<file path="config.mk">
export PLATFORM = asap7
export DESIGN_NAME = note_scheduler
export DESIGN_NICKNAME = d
export VERILOG_FILES = /design/src/rtl/note_pkg.sv /design/src/rtl/song_rom.sv /design/src/rtl/note_scheduler.sv
export SDC_FILE = /design/constraint.sdc
export NUM_CORES = 1
export LEC_CHECK = 0
export ABC_AREA = 1
export BUFFER_PORTS_ARGS = -buffer_cell BUFx4_ASAP7_75t_R
export CAP_MARGIN = 20
export CORE_ASPECT_RATIO = 2
export CORE_MARGIN = 1.2
export CORE_UTILIZATION = 54
export CORNER = BC
export CTS_CLUSTER_SIZE = 12
export DETAILED_ROUTE_END_ITERATION = 7
export GPL_ROUTABILITY_DRIVEN = 0
export GPL_TIMING_DRIVEN = 0
export PLACE_DENSITY = 0.9
export SYNTH_ARGS = -nofsm -noshare
export SYNTH_HDL_FRONTEND = slang
export SYNTH_SLANG_ARGS = --single-unit
</file>
<file path="constraint.sdc">
# times in ps, capacitances in fF
create_clock -name CLOCK_50 -period 220 [get_ports CLOCK_50]
set_clock_uncertainty 5 [all_clocks]
set_input_delay 44 -clock CLOCK_50 [delete_from_list [all_inputs] [get_ports CLOCK_50]]
set_output_delay 44 -clock CLOCK_50 [all_outputs]
set_load 0.5 [all_outputs]
</file>
<file path="src/rtl/note_pkg.sv">
// note_pkg: shared FSM state, song entry type, rest code, song table and note decoding
package note_pkg;

  typedef enum logic [2:0] {IDLE, FETCH, PLAY, PAUSE, DONE} state_t;

  // widest hold field the table carries; HOLD_W may use up to this many bits
  localparam int HOLD_MAX = 8;

  typedef struct packed {
    logic [3:0]          code;
    logic [HOLD_MAX-1:0] hold;
  } entry_t;

  localparam logic [3:0] REST = 4'd15;
  localparam entry_t REST_ENTRY = '{code: REST, hold: 8'd1};

  // built-in song; indices past the table read as a one-beat rest
  localparam entry_t SONG [16] = '{
    '{4'd0, 8'd2}, '{4'd4, 8'd1}, '{4'd15, 8'd1}, '{4'd7, 8'd2},
    '{4'd4, 8'd1}, '{4'd0, 8'd3}, '{4'd2, 8'd1}, '{4'd4, 8'd1},
    '{4'd5, 8'd0}, '{4'd7, 8'd4}, '{4'd12, 8'd1}, '{4'd0, 8'd4},
    '{4'd15, 8'd1}, '{4'd15, 8'd1}, '{4'd15, 8'd1}, '{4'd15, 8'd1}
  };

  function automatic entry_t song_entry(input logic [7:0] idx);
    return idx < 8'd16 ? SONG[idx[3:0]] : REST_ENTRY;
  endfunction

  function automatic logic [11:0] code_to_onehot(input logic [3:0] code);
    return code < 4'd12 ? 12'd1 << code : 12'd0;
  endfunction

endpackage

</file>
<file path="src/rtl/song_rom.sv">
// song_rom: song table with two synchronous read ports, one-cycle latency, read enables
module song_rom
  import note_pkg::*;
#(
  parameter int SONG_LEN = 12,
  parameter int HOLD_W   = 4
) (
  input  logic              clk,
  input  logic              rst_n,
  input  logic              en_a,
  input  logic              en_b,
  input  logic [8:0]        addr_a,
  input  logic [8:0]        addr_b,
  output logic [3:0]        code_a,
  output logic [3:0]        code_b,
  output logic [HOLD_W-1:0] hold_a,
  output logic [HOLD_W-1:0] hold_b
);

  entry_t ent_a, ent_b;

  // addresses beyond the song length read as a one-beat rest
  always_comb begin
    ent_a = addr_a < 9'(SONG_LEN) ? song_entry(addr_a[7:0]) : REST_ENTRY;
    ent_b = addr_b < 9'(SONG_LEN) ? song_entry(addr_b[7:0]) : REST_ENTRY;
  end

  // data holds while a port is not enabled so a deferred read survives a pause
  always_ff @(posedge clk or negedge rst_n) begin
    if (!rst_n) begin
      code_a <= REST;
      code_b <= REST;
      hold_a <= '0;
      hold_b <= '0;
    end else begin
      if (en_a) begin
        code_a <= ent_a.code;
        hold_a <= ent_a.hold[HOLD_W-1:0];
      end
      if (en_b) begin
        code_b <= ent_b.code;
        hold_b <= ent_b.hold[HOLD_W-1:0];
      end
    end
  end

endmodule

</file>
<file path="src/rtl/note_scheduler.sv">
// note_scheduler: plays the song table one entry per hold period of beat ticks.
// Define NOTE_SCHEDULER_LOOP_EN to wrap to entry 0 at the end instead of stopping in DONE.
module note_scheduler
  import note_pkg::*;
#(
  parameter int SONG_LEN = 12,
  parameter int HOLD_W   = 4
) (
  input  logic              CLOCK_50,
  input  logic              reset_n,
  input  logic              start,
  input  logic              pause,
  input  logic              beat_tick,
  output logic [11:0]       curr_note,
  output logic [11:0]       next_note,
  output logic [HOLD_W-1:0] hold_left,
  output logic [7:0]        game_frame,
  output logic              new_note,
  output logic              playing,
  output logic              done
);

`ifdef NOTE_SCHEDULER_LOOP_EN
  localparam bit LOOP = 1'b1;
`else
  localparam bit LOOP = 1'b0;
`endif

  state_t state, state_nx;
  logic              kick, adv, dec, last, end_song, refill, en_a, en_b;
  logic [7:0]        frame_nx;
  logic [8:0]        addr_a, addr_b;
  logic [3:0]        code_a, code_b;
  logic [HOLD_W-1:0] hold_a, hold_b, next_hold, eff_hold;
  logic [11:0]       eff_note;

  function automatic logic [HOLD_W-1:0] fix_hold(input logic [HOLD_W-1:0] h);
    return h == '0 ? HOLD_W'(1) : h;
  endfunction

  song_rom #(.SONG_LEN(SONG_LEN), .HOLD_W(HOLD_W)) u_rom (
    .clk(CLOCK_50), .rst_n(reset_n),
    .en_a(en_a), .en_b(en_b), .addr_a(addr_a), .addr_b(addr_b),
    .code_a(code_a), .code_b(code_b), .hold_a(hold_a), .hold_b(hold_b)
  );

  // event decode: a tick with pause in the same cycle is dropped
  always_comb begin
    kick     = (state == IDLE || state == DONE) && start;
    adv      = state == PLAY && !pause && beat_tick && hold_left == HOLD_W'(1);
    dec      = state == PLAY && !pause && beat_tick && hold_left > HOLD_W'(1);
    last     = game_frame == 8'(SONG_LEN - 1);
    end_song = adv && last && !LOOP;
    frame_nx = (LOOP && last) ? 8'd0 : game_frame + 8'd1;
    eff_note = refill ? code_to_onehot(code_b) : next_note;
    eff_hold = refill ? fix_hold(hold_b) : next_hold;
    en_a     = kick;
    en_b     = kick || adv;
    addr_a   = 9'd0;
    addr_b   = kick ? 9'd1 : (LOOP && frame_nx == 8'(SONG_LEN - 1)) ? 9'd0 : {1'b0, frame_nx} + 9'd1;
  end

  // state register
  always_ff @(posedge CLOCK_50 or negedge reset_n) begin
    if (!reset_n) state <= IDLE;
    else state <= state_nx;
  end

  // next-state logic
  always_comb begin
    state_nx = state;
    case (state)
      IDLE, DONE: state_nx = start ? FETCH : state;
      FETCH:      state_nx = PLAY;
      PLAY:       state_nx = pause ? PAUSE : end_song ? DONE : PLAY;
      PAUSE:      state_nx = pause ? PLAY : PAUSE;
      default:    state_nx = IDLE;
    endcase
  end

  // state-decoded outputs
  always_comb begin
    playing = state == PLAY;
    done    = state == DONE;
  end

  // note datapath: load on fetch, advance on the last beat, finish a prefetch one cycle later
  always_ff @(posedge CLOCK_50 or negedge reset_n) begin
    if (!reset_n) begin
      curr_note  <= '0;
      next_note  <= '0;
      hold_left  <= '0;
      next_hold  <= '0;
      game_frame <= '0;
      new_note   <= 1'b0;
      refill     <= 1'b0;
    end else begin
      new_note <= 1'b0;
      if (kick) begin
        game_frame <= '0;
        curr_note  <= '0;
        next_note  <= '0;
        hold_left  <= '0;
        next_hold  <= '0;
        refill     <= 1'b0;
      end else if (state == FETCH) begin
        curr_note <= code_to_onehot(code_a);
        hold_left <= fix_hold(hold_a);
        next_note <= code_to_onehot(code_b);
        next_hold <= fix_hold(hold_b);
        new_note  <= 1'b1;
      end else if (end_song) begin
        curr_note <= '0;
        next_note <= '0;
        hold_left <= '0;
        refill    <= 1'b0;
      end else if (adv) begin
        curr_note  <= eff_note;
        hold_left  <= eff_hold;
        game_frame <= frame_nx;
        new_note   <= 1'b1;
        refill     <= 1'b1;
      end else if (state == PLAY && !pause) begin
        if (dec) hold_left <= hold_left - HOLD_W'(1);
        if (refill) begin
          next_note <= eff_note;
          next_hold <= eff_hold;
          refill    <= 1'b0;
        end
      end
    end
  end

endmodule
</file>
# Yosys cells after proc, flatten, opt, wreduce, memory -nomap -nowiden
# Memories as Yosys holds them, arrays and structs flattened.
# Index checks and enable logic that the tools add are counted.
dict set report op_classes {
  reduce_logical 27
  n_lt_le_gt_ge 6
  eq_ne 12
  bitwise 1
  mux 51
  shift 2
  n_addsub 3
}
# operator n
set op_table {}
lappend op_table {{12-bit two-way mux} 17}
lappend op_table {{4-bit two-way mux} 14}
lappend op_table {{8-bit two-way mux} 4}
lappend op_table {{1-bit by 4-bit left shift with 12-bit output (first input constant)} 2}
lappend op_table {{4-bit nonzero test} 4}
lappend op_table {{3-bit one-hot mux with 4 select lines} 1}
lappend op_table {{1-bit two-way mux} 10}
lappend op_table {{5-bit nonzero test} 2}
lappend op_table {{8-bit by 1-bit adder with 9-bit output (second input constant)} 1}
lappend op_table {{9-bit by 4-bit < comparator with 1-bit output (second input constant)} 1}
lappend op_table {{3-bit two-way mux} 3}
lappend op_table {{9-bit two-way mux} 1}
lappend op_table {{8-bit by 1-bit adder with 8-bit output (second input constant)} 1}
lappend op_table {{8-bit by 4-bit equality test with 1-bit output (second input constant)} 1}
lappend op_table {{4-bit zero test} 2}
lappend op_table {{4-bit < comparator (second input constant)} 2}
lappend op_table {{8-bit by 5-bit < comparator with 1-bit output (second input constant)} 1}
lappend op_table {{3-bit by 2-bit equality test with 1-bit output (second input constant)} 2}
lappend op_table {{1-bit logical AND} 6}
lappend op_table {{3-bit by 1-bit != test with 1-bit output (second input constant)} 2}
lappend op_table {{3-bit AND reduction} 2}
lappend op_table {{3-bit nonzero test} 2}
lappend op_table {{5-bit >= comparator (second input constant)} 1}
lappend op_table {{4-bit NOT with 5-bit output} 1}
lappend op_table {{16 further kinds} 19}
dict set report word_totals {
  romBits 192
  regBits 58
  mem_count 1
  output_inout_bits 39
  input_bits 5
}
# memory depth width read_ports rd_ports_with_merged_regs wr line
set mem_list {}
lappend mem_list {{(no name shown)} 16 12 1 0 0 note_pkg.sv:26} ;# return idx < 8'd16 ? SONG[idx[3:0]] : REST_ENTRY;

# Logic depth before layout (Yosys ltp)
# Gate-level depths: netlist of run 1.
dict set report depth {
  word_depth 10
  mapped_depth 11
  depth_no_buf 10
}

# By module
# From an unflattened synthesis of run 1, not the netlist that was laid out.
dict set report unflattened {
  hier_cells 566
  hier_area_um2 70.378
}
# mod n_inst area_each_um2 cells_each seq_area_each_um2
set modules_own_cells {}
lappend modules_own_cells {note_scheduler 1 53.538 425 17.059}
lappend modules_own_cells {song_rom 1 16.840 141 5.307}

# Least setup slack after synthesis of run 1
# Ideal clock, no wire load.
dict set report synth_timing {
  path_kind {register -> register}
  from {register state[0]}
  to {register next_note[10]}
  required_ps 199.9
  synth_period_minus_slack_ps 226.8
  n_path_buf 2
  stages_incl_launch_ff 10
  slack_ps -6.8
  setup_time_ps 15.1
  arrival_time_ps 206.7
  path_cell_list {DFFASRHQNx1 > INVx1 > AND3x1 > BUFx2 > NOR2x1 > NAND2x2 > NOR2x2 > AO21x2 > BUFx6f > OAI21x1}
}
dict set report synth_via {
  elab_chain_cells 8
  elab_cells_between_ends 17
  cone_classes {4 x eq/ne; 3 x mux; 10 x reduce/logical}
}
# element line
set synth_rtl {}
lappend synth_rtl {{from (decl)} note_scheduler.sv:29} ;# state_t state, state_nx;
lappend synth_rtl {{from (signal assigned)} note_scheduler.sv:66} ;# else state <= state_nx;
lappend synth_rtl {{3-bit by 2-bit equality test with 1-bit output} {note_scheduler.sv:50, note_scheduler.sv:123}}
lappend synth_rtl {{1-bit logical AND} {note_scheduler.sv:50, note_scheduler.sv:123}}
lappend synth_rtl {{1-bit logical AND (2 in series)} note_scheduler.sv:50} ;# adv = state == PLAY && !pause && beat_tick && hold_left == HOLD_W'(1);
lappend synth_rtl {{1-bit logical AND} note_scheduler.sv:53} ;# end_song = adv && last && !LOOP;
lappend synth_rtl {{12-bit two-way mux} note_scheduler.sv:112} ;# end else if (end_song) begin
lappend synth_rtl {{12-bit two-way mux} note_scheduler.sv:106} ;# end else if (state == FETCH) begin
lappend synth_rtl {{12-bit two-way mux} note_scheduler.sv:99} ;# if (kick) begin
lappend synth_rtl {{to (signal assigned)} note_scheduler.sv:109} ;# next_note <= code_to_onehot(code_b);
lappend synth_rtl {{to (signal assigned)} note_scheduler.sv:126} ;# next_note <= eff_note;
lappend synth_rtl {{to (decl)} note_scheduler.sv:15} ;# output logic [11:0] next_note,
# Several ways; a longest one is shown, not always the timed one.
# A chain may end at the register's enable or synchronous reset.

# Worst setup path after layout of run 1
dict set report layout_timing {
  from {register state[1]}
  to {register next_note[5]}
}
# The elaborated chain is that of the path after synthesis.

==> impl_metrics.toml, run 1 <==
[outcome]
status = "complete, but fails checks"
violations = "setup timing"

[synth]
synth_simple_gate_area_frac = 0.284
yosysTopAreaCell = "DFFASRHQNx1"
ys_types = 32
synth.top_cell.area_share = 0.357
syn_avg_cell_area_um2 = 0.128
synthXorXnorAreaFrac = 0.0168
yosysWarnings = 1
synth_compound_area_frac = 0.248
ys_seq_area_frac = 0.357
synthTopCellsByArea = "DFFASRHQNx1, OAI21x1, NAND2x1, AOI21x1, AO21x1"
ys_ff_latch = 54
synth_fa_ha_area_frac = 0
synth_comb_area_leader = "simple AND/OR/NAND/NOR gates"
netlist_instances = 449
netlist_area_um2 = 57.4

[critical_path]
critical_path.slowest_cell = "DFFASRHQNx1"
worstPathMaxFanout = 5
timing.rr.start = "state[1]"
worstSetupPathType = "reg -> reg"
r2r_slack_ps = -7
worst-path-stages = 10
path_common_cell = "NAND2x2"
r2r_cells = 10
r2r-end = "next_note[5]"
startpoint_type = "flop"
worstPathRequired_ps = 246
cp.buffers_inverters = 2
path_cells = "INVx2 -> NAND2x2 -> NOR2x2 -> AND3x4 -> NAND2x2 -> NAND2x2 -> NOR2x2 -> AO21x2 -> BUFx6f -> OAI21x1"
cp_slowest_stage_delay_ps = 55
crit_end = "next_note[5]"
crit_family = "simple AND/OR/NAND/NOR gates"
worstSetupStartpoint = "state[1]"
end_kind = "flop"
crit_arrival_ps = 253

[route]
dr.pass1.iters = 3
drt_iter0_markers = 81
vias_per_cell = 6.52
drt-wirelength-per-cell_um = 1.91
drtAntennaViolNets = 0
routed_wl_um = 1340
vias = 4568
drc = 0

[sta]
relSlewSlack = 0.564
drv_slew = 0
setup_violations = 33
fmax_ghz = 4.41
fin_crit_ps = 227
setup_ws_ps = -6.67
finalCritPeriodShare = 1.03
worst_slew_pin_slew_ps = 140
finalHoldViolCount = 0
rsz0062_at_grt = "yes"

[final_layout]
final_common_cell = "INVx1"
multi_input_area_um2 = 32.5
mostFrequentLayoutCells = "INVx1, DFFASRHQNx1, TIEHIx1, BUFx4, OAI21x1"
n_fill_cell = 483
n_antenna_cell = 0
nets = 599
regArea_um2 = 20.5
instances_no_fill = 701
area_growth_pct = 28.6
drive_gt1_frac = 0.334

[placed_design]
placed_cells = 651
portBuffers = 43
dp_slack_ps = -18.5
dp_hpwl_um = 972

[clock_tree]
tritoncts = "built"
cts_sinks = 54
cts_hold_buf = 0
clockBufferDepth = 2
insertion_delay_ps = 44
clk_pin_slew_worst_paths_ps = 22
cts_root_buffer = "BUFx4"
numCtsBuffers = 5
htree_levels = 2

[global_routing]
grt_pass1_wl_um = 2080
grt_util_all_layers = 0.0966
grt_pass1_vias = 4428
grt_max_degree = 55
grt_overflow = 0

[floorplanning]
start_util = 0.554
fp.dieW_um = 9.69
core_um2 = 104
boundaryPins = 44
rows = 53
die-height_um = 17.0
design.die.area_um2 = 165

[power]
leakagePower_nw = 52.7
p_int_w = 0.000452
power_frac_comb = 0.183
p_sw_w = 0.000182
power-per-cell-area_nw_per_um2 = 8580
seqPwrFrac = 0.460
vdd_drop_max_mv = 4.46
p_sw_frac = 0.287
p_clk_frac = 0.357

[min_path]
hold_class = "in -> async"

[run]
cap_violations = 0
[layout make-up]
class / count / share of cell area
buffer: 29 / 0.0385
clock buffer: 8 / 0.0134
inverter: 66 / 0.0420
multi-input combinational: 299 / 0.440
sequential: 54 / 0.277
tap: 106 / 0.0418
tie: 54 / 0.0320
timing repair buffer: 85 / 0.115
[cell usage after synthesis]
master and count:
INVx1 57, INVx3 1, AND2x4 2, AND3x4 1
AOI21x1 32, NOR3x1 3, NAND2x2 5, NAND3x1 3
AND3x1 17, AO21x2 1, BUFx4f 1, AOI22x1 3
AND2x2 20, NOR2x1 33, NOR2x2 6, NAND2x1 43
AOI211x1 1, XOR2x2 5, BUFx2 19, XNOR2x2 1
INVx2 8, OA21x2 9, DFFASRHQNx1 54, OR3x1 2
NAND3x2 1, BUFx6f 1, BUFx3 8, AO21x1 40
AND5x1 25, TIEHIx1 1, OA211x2 3, OAI21x1 43
[cell families (layout without fill, tap and decap cells)]
logic type	after synthesis	count (layout)
flops	54	54
xor+xnor	6	6
compound gates	132	132
other cells	1	54
simple gates	161	161
buf+inv	95	188
[how the worst min path moves through the flow]
stage,startpoint,end,slack (ps),cells after the start
after floorplan,reset_n,u_rom.code_a[2],13,0
after global placement,next_hold[3],next_hold[3],37,1
after detailed placement,next_hold[3],next_hold[3],37,1
after CTS,reset_n,hold_left[2],12,1
after global routing,reset_n,hold_left[2],4,1
final,reset_n,hold_left[3],5,1
[timing repair]
action | CTS | global route
setup buffers | 25 | 14
pin swaps | 10 | 13
endpoints found under the setup margin | 44 | 43
cloned | 1 | 2
hold endpoints to repair | 0 | 0
resized for setup | 25 | 15
[power groups by stage]
stage	Combinational, W	Clock, W	Sequential (W)
5_1_grt	0.000120	0.000237	0.000292
2_1_floorplan	0.0000783	0	0.000300
4_1_cts	0.000113	0.000229	0.000291
6_report	0.000116	0.000226	0.000291
3_3_place_gp	0.0000985	0	0.000301
3_5_place_dp	0.000101	0	0.000302
[stage by stage]
stage	util	power [W]	cell area, um2	hold slack (ps)	TNS, ps
floorplan	-	0.000378	59.8	13.2	0
global placement	0.650	0.000400	67.3	36.7	-416
detailed placement	0.650	0.000403	67.3	37.1	-546
CTS	0.694	0.000634	71.8	11.8	-12.8
global route	0.713	0.000649	73.9	4.32	-288
finish	0.713	0.000634	73.9	5.22	-130
[worst reg2reg max path, stage by stage, from the launching register on]
cell	delay, ps
DFFASRHQNx1	55
INVx2	12
NAND2x2	10
NOR2x2	10
AND3x4	22
NAND2x2	13
NAND2x2	18
NOR2x2	12
AO21x2	26
BUFx6f	18
OAI21x1	11
[flip-flops by register name, summed over array words and instances (netlist names)]
register	cells
u_rom.code_b	4
new_note	1
curr_note	12
u_rom.hold_a	1
next_note	12
u_rom.hold_b	3
state	3
u_rom.code_a	1
next_hold	4
game_frame	8
refill	1
hold_left	4
[metal layers]
layer	wire length, um	global-route usage
M7	0	0
M6	0	0
M5	53	0.0333
M4	82	0.0139
M3	835	0.256
M2	364	0.155
No activity file was read; power rests on OpenSTA's default activity.
==> inputs of run 2 (changes only) <==
CORE_UTILIZATION = 55   (was 54)
PLACE_DENSITY = 0.91   (was 0.9)
SYNTH_HIERARCHICAL = 1   (was unset)
SYNTH_MINIMUM_KEEP_SIZE = 0   (was unset)
==> run 2 against run 1 <==
Effect of this change:
- the flow still finishes with violations (setup timing)
- cell area grew 20%
- critical path depth is the same
- die area grew 16%
- combinational power grew to 15 times the previous value
- worst hold slack gained 1.5 ps
- setup slack lost 26 ps
- first-iteration DRC count shrank 47%
- critical endpoint is now u_rom/code_b[0]
==> impl_metrics.toml, run 2 <==
[outcome]
status = "complete, but fails checks"
violations = "setup timing"

[route]
drc = 0
vias_per_cell = 6.12
drt-wirelength-per-cell_um = 1.76
drt-m2-wl_um = 445
dr_wl_m3_um = 919
routed_wl_um = 1500
drt_iter0_markers = 43
vias = 5219
drtAntennaViolNets = 0
dr.pass1.iters = 6
wl_m4_um = 93

[placed_design]
placed_cells = 794
post_dp_cell_area_um2 = 81.3
dp_hpwl_um = 1100
dp_slack_ps = -52.2
portBuffers = 43

[synth]
ys_top_cells_by_count = "INVx1, NAND2x1, NOR2x1, DFFASRHQNx1, OAI21x1"
yosysTopAreaCell = "DFFASRHQNx1"
synthTopCellsByArea = "DFFASRHQNx1, NAND2x1, NOR2x1, OAI21x1, AOI21x1"
syn_avg_cell_area_um2 = 0.124
ys_ff_latch = 59
netlist_area_um2 = 70.4
synth.top_cell.area_share = 0.318
ys_types = 37
netlist_instances = 566
synth_ff_type = "DFFASRHQNx1"
yosys.cell_count.top_type = "INVx1"
yosysWarnings = 33
ys_seq_area_frac = 0.318
async_flop_share = 1.00

[global_routing]
grt_pass1_wl_um = 2350
grt_max_degree = 60
grt_overflow = 0
grt_util_all_layers = 0.0938
grt_pass1_vias = 5027

[sta]
finalCritPeriodShare = 1.15
drv_slew = 0
setup_ws_ps = -32.3
relSlewSlack = 0.496
finalHoldViolCount = 0
fin_crit_ps = 252
fmax_ghz = 3.96
worst_slew_pin_slew_ps = 161
holdWs_ps = 6.75
rsz0062_at_grt = "yes"
setup_violations = 45

[clock_tree]
cts_sinks = 59
numCtsBuffers = 9
clockBufferDepth = 2
cts_root_buffer = "BUFx4"
htree_levels = 3
clk_pin_slew_worst_paths_ps = 17
tritoncts = "built"
insertion_delay_ps = 47

[critical_path]
worstPathMaxFanout = 10
worstPathRequired_ps = 249
worstSetupPathType = "reg -> reg"
startpoint_type = "flop"
end_kind = "flop"
path_cells = "AND3x1 -> BUFx6f -> INVx1 -> BUFx6f -> AND3x1 -> BUFx6f -> INVx5 -> NAND2x1 -> XOR2x2 -> OA21x2"
critical_path.slowest_cell = "DFFASRHQNx1"
crit_arrival_ps = 281
crit_family = "buffers and inverters"
cp.buffers_inverters = 5
cp_slowest_stage_delay_ps = 49
path_common_cell = "BUFx6f"

[final_layout]
mostFrequentLayoutCells = "INVx1, NAND2x1, NOR2x1, DFFASRHQNx1, TIEHIx1"
reg_top3 = "curr_note (12), next_note (12), game_frame (8)"
instances_no_fill = 853
drive_gt1_frac = 0.335
nets = 737
final_common_cell = "INVx1"
area_growth_pct = 25.7
n_fill_cell = 600
n_antenna_cell = 0
final_area_um2 = 88.5

[power]
vdd_drop_max_mv = 7.86
leakagePower_nw = 55.4
power-per-cell-area_nw_per_um2 = 30600

[min_path]
hold_class = "in -> async"

[floorplanning]
start_util = 0.566
design.die.area_um2 = 191
die-height_um = 18.4
core_um2 = 124
fp.dieW_um = 10.4
rows = 58
boundaryPins = 44

[run]
cap_violations = 0
==> run 2: area by class of cell <==
cell class,count,area [um2],share of cell area
Multi-Input combinational cell,380,41.4,0.467
Sequential cell,59,22.4,0.253
Timing Repair Buffer,86,8.76,0.0990
Inverter,95,4.67,0.0527
Tap cell,116,3.38,0.0382
Tie cell,73,3.19,0.0361
Buffer,28,3.00,0.0339
Clock buffer,11,1.33,0.0150
Clock inverter,5,0.423,0.00478
==> run 2: through the flow <==
stage           util  total power [W]  TNS (ps)
5_1_grt        0.712          0.00280      -998
3_5_place_dp   0.654          0.00222      -763
3_3_place_gp   0.654          0.00219      -675
6_report       0.712          0.00271      -760
2_1_floorplan      -          0.00192      -280
4_1_cts        0.693          0.00263      -415
==> run 2: cells by family after synthesis <==
group,synth area share
and+or+nand+nor,0.334
DFF,0.318
xor gates and xnor gates,0.0230
other,0.00249
AOI/OAI and AO/OA,0.218
buffers and inverters,0.104
==> run 2: repair_timing <==
action	in CTS	in global routing
pin swaps	18	11
setup endpoints to repair	39	45
gates resized for setup	18	21
setup buffers	24	18
cloned	1	1
hold buffers	0	1
endpoints found under the hold margin	0	2
==> run 2: report_power, final <==
group,internal (W),switching (W)
clock network,0.000162,0.000172
logic,0.000773,0.000944
registers,0.000556,0.000105
total,0.00149,0.00122
==> run 2: per-layer routing <==
layer | GRT usage | share of wire
M7 | 0 | 0
M6 | 0 | 0
M5 | 0.0298 | 0.029
M4 | 0.0190 | 0.062
M3 | 0.237 | 0.61
M2 | 0.159 | 0.30
==> run 2: worst register-to-register path: cells and delay by family, from the launching register on <==
family | cells | stage delay, ps
buffers and inverters | 5 | 86
AND/OR/NAND/NOR | 3 | 57
flip-flops | 1 | 49
XOR/XNOR | 1 | 28
AO/OA/AOI/OAI | 1 | 15
==> run 2: path summary, 6_finish.rpt <==
| kind | startpoint | to | slack, ps | cells after the start |
|---|---|---|---|---|
| setup / recovery | state[1] | u_rom/code_b[0] | -32 | 10 |
| hold / removal | reset_n | game_frame[5] | 7 | 2 |
| setup reg to reg | state[1] | u_rom/code_b[0] | -32 | 10 |
| hold reg to reg | next_hold[2] | next_hold[2] | 35 | 1 |
| max in group asynchronous | reset_n | u_rom/code_a[0] | 115 | 2 |
| min in group CLOCK_50 | start | state[0] | 11 | 2 |
==> inputs of run 3 (changes only) <==
==> constraint.sdc (replaced) <==
# times in ps, capacitances in fF
create_clock -name CLOCK_50 -period 220 [get_ports CLOCK_50]
set_clock_uncertainty 5 [all_clocks]
set_input_delay 11 -clock CLOCK_50 [delete_from_list [all_inputs] [get_ports CLOCK_50]]
set_output_delay 11 -clock CLOCK_50 [all_outputs]
set_load 0.5 [all_outputs]
==> run 3 against run 2 <==
Effect of this change:
- the run still ends with setup timing unresolved
- routed wire length is 5.6% higher
- critical path depth is 2 higher
- register-to-register slack better by 4 ps
- combinational power is 6% higher
- highest routed layer unchanged
==> impl_metrics.toml, run 3 (synthesis results as in run 2) <==
[clock_tree]
cts_sinks = 59
clockBufferDepth = 2
htree_levels = 3
numCtsBuffers = 9
tritoncts = "built"
insertion_delay_ps = 47
cts_root_buffer = "BUFx4"
clk_pin_slew_worst_paths_ps = 18

[run]
cap_violations = 0

[floorplanning]
die-height_um = 18.4
start_util = 0.566
boundaryPins = 44
rows = 58
design.die.area_um2 = 191
core_um2 = 124
fp.dieW_um = 10.4

[final_layout]
drive_gt1_frac = 0.373
n_fill_cell = 563
nets = 757
instances_no_fill = 873
n_antenna_cell = 0
area_growth_pct = 29.6
mostFrequentLayoutCells = "INVx1, NAND2x1, DFFASRHQNx1, TIEHIx1, NOR2x1"
final_common_cell = "INVx1"
reg_top3 = "curr_note (12), next_note (12), game_frame (8)"
fin_util = 0.734

[outcome]
violations = "setup timing"
status = "complete, but fails checks"

[power]
seqPwrFrac = 0.234
power-per-cell-area_nw_per_um2 = 30900
p_total_w = 0.00282
p_clk_frac = 0.119
p_sw_w = 0.00127
vdd_drop_max_mv = 7.32
power_frac_comb = 0.647
p_sw_frac = 0.451
leakagePower_nw = 57.9
p_int_w = 0.00155

[placed_design]
portBuffers = 43
dp_hpwl_um = 1100
dp_slack_ps = -52.2
placed_cells = 794

[route]
drc = 0
vias = 5402
vias_per_cell = 6.19
dr.pass1.iters = 4
drtAntennaViolNets = 0
drt-wirelength-per-cell_um = 1.82
drt_iter0_markers = 44
routed_wl_um = 1590

[sta]
drv_slew = 0
rsz0062_at_grt = "yes"
holdWs_ps = 4.02
setup_ws_ps = -28.5
fmax_ghz = 4.02
fin_crit_ps = 248
setup_violations = 36
worst_slew_pin_slew_ps = 210
finalHoldViolCount = 0
relSlewSlack = 0.343
finalCritPeriodShare = 1.13

[critical_path]
end_kind = "flop"
worstPathRequired_ps = 249
startpoint_type = "flop"
worstPathMaxFanout = 3
crit_arrival_ps = 277
worstSetupPathType = "reg -> reg"

[global_routing]
grt_util_all_layers = 0.0944
grt_pass1_vias = 5076
grt_overflow = 0
grt_pass1_wl_um = 2360
grt_max_degree = 52

[min_path]
hold_class = "in -> reg"
[run 3: cell types whose count changed in the layout (fill, tap and decap cells not counted), moves of 7 or more]
cell	change
NOR2x2	+7
NAND2x2	+10
BUFx3	+10
BUFx2	+8
NAND2x1	-10
NOR2x1	-7
[run 3: power groups by stage]
stage	combinational, W	clock [W]	sequential (W)
final	0.00182	0.000335	0.000661
after global routing	0.00189	0.000348	0.000667
after CTS	0.00164	0.000333	0.000658
after detailed placement	0.00154	0	0.000681
after global placement	0.00151	0	0.000677
after floorplan	0.00125	0	0.000667
[run 3: area by class of cell]
type	instances	area (um2)	area share
clock inverter	5	0.423	0.00463
tie	73	3.19	0.0350
tap	116	3.38	0.0371
timing repair buffer	106	10.3	0.113
multi-input combinational	380	42.4	0.465
inverter	95	4.65	0.0510
buffer	28	3.16	0.0347
clock buffer	11	1.33	0.0145
sequential	59	22.4	0.245
[run 3: per-layer routing]
| layer | routed length, um | vias to the layer above | global-route usage |
|---|---|---|---|
| M5 | 45 | 0 | 0.0300 |
| M3 | 979 | 309 | 0.241 |
| M2 | 463 | 2969 | 0.158 |
| M1 | - | 2080 | - |
| M6 | 0 | 0 | 0 |
| M4 | 98 | 44 | 0.0188 |
| M7 | 0 | - | 0 |
[run 3: critical path: stages (launching register included)]
cell	delay [ps]
DFFASRHQNx1	51
NOR2x2	20
NAND3x2	20
NOR3x1	20
AOI21x1	19
NOR2x1	18
NOR3x1	15
AOI21x1	11
INVx2	8
NOR2x2	12
NAND2x2	13
INVx2	9
AOI21x1	9
[run 3: through the flow]
step	cell area, um2	setup TNS (ps)
3_5_place_dp	81.3	-739
4_1_cts	86.7	-415
3_3_place_gp	81.3	-629
2_1_floorplan	73.6	-280
6_report	91.2	-343
5_1_grt	91.2	-564
[run 3: worst paths after layout]
kind	start	to	slack, ps	cells after the start
worst max-delay path	game_frame[1]	u_rom/code_b[3]	-28	12
worst min-delay path	start	state[2]	4	5
worst max register to register	game_frame[1]	u_rom/code_b[3]	-28	12
worst min register to register	u_rom/hold_a[2]	u_rom/hold_a[2]	35	1
max in group asynchronous	reset_n	curr_note[1]	125	5
min in group asynchronous	reset_n	u_rom/code_b[2]	13	5
[run 3: timing repair]
item | 4_1_cts | 5_1_grt
setup endpoints to repair | 39 | 43
pin swaps | 18 | 28
hold buffers | 10 | 0
gates cloned | 1 | 2
endpoints found under the hold margin | 59 | 0
resized for setup | 16 | 43
setup buffers | 24 | 28
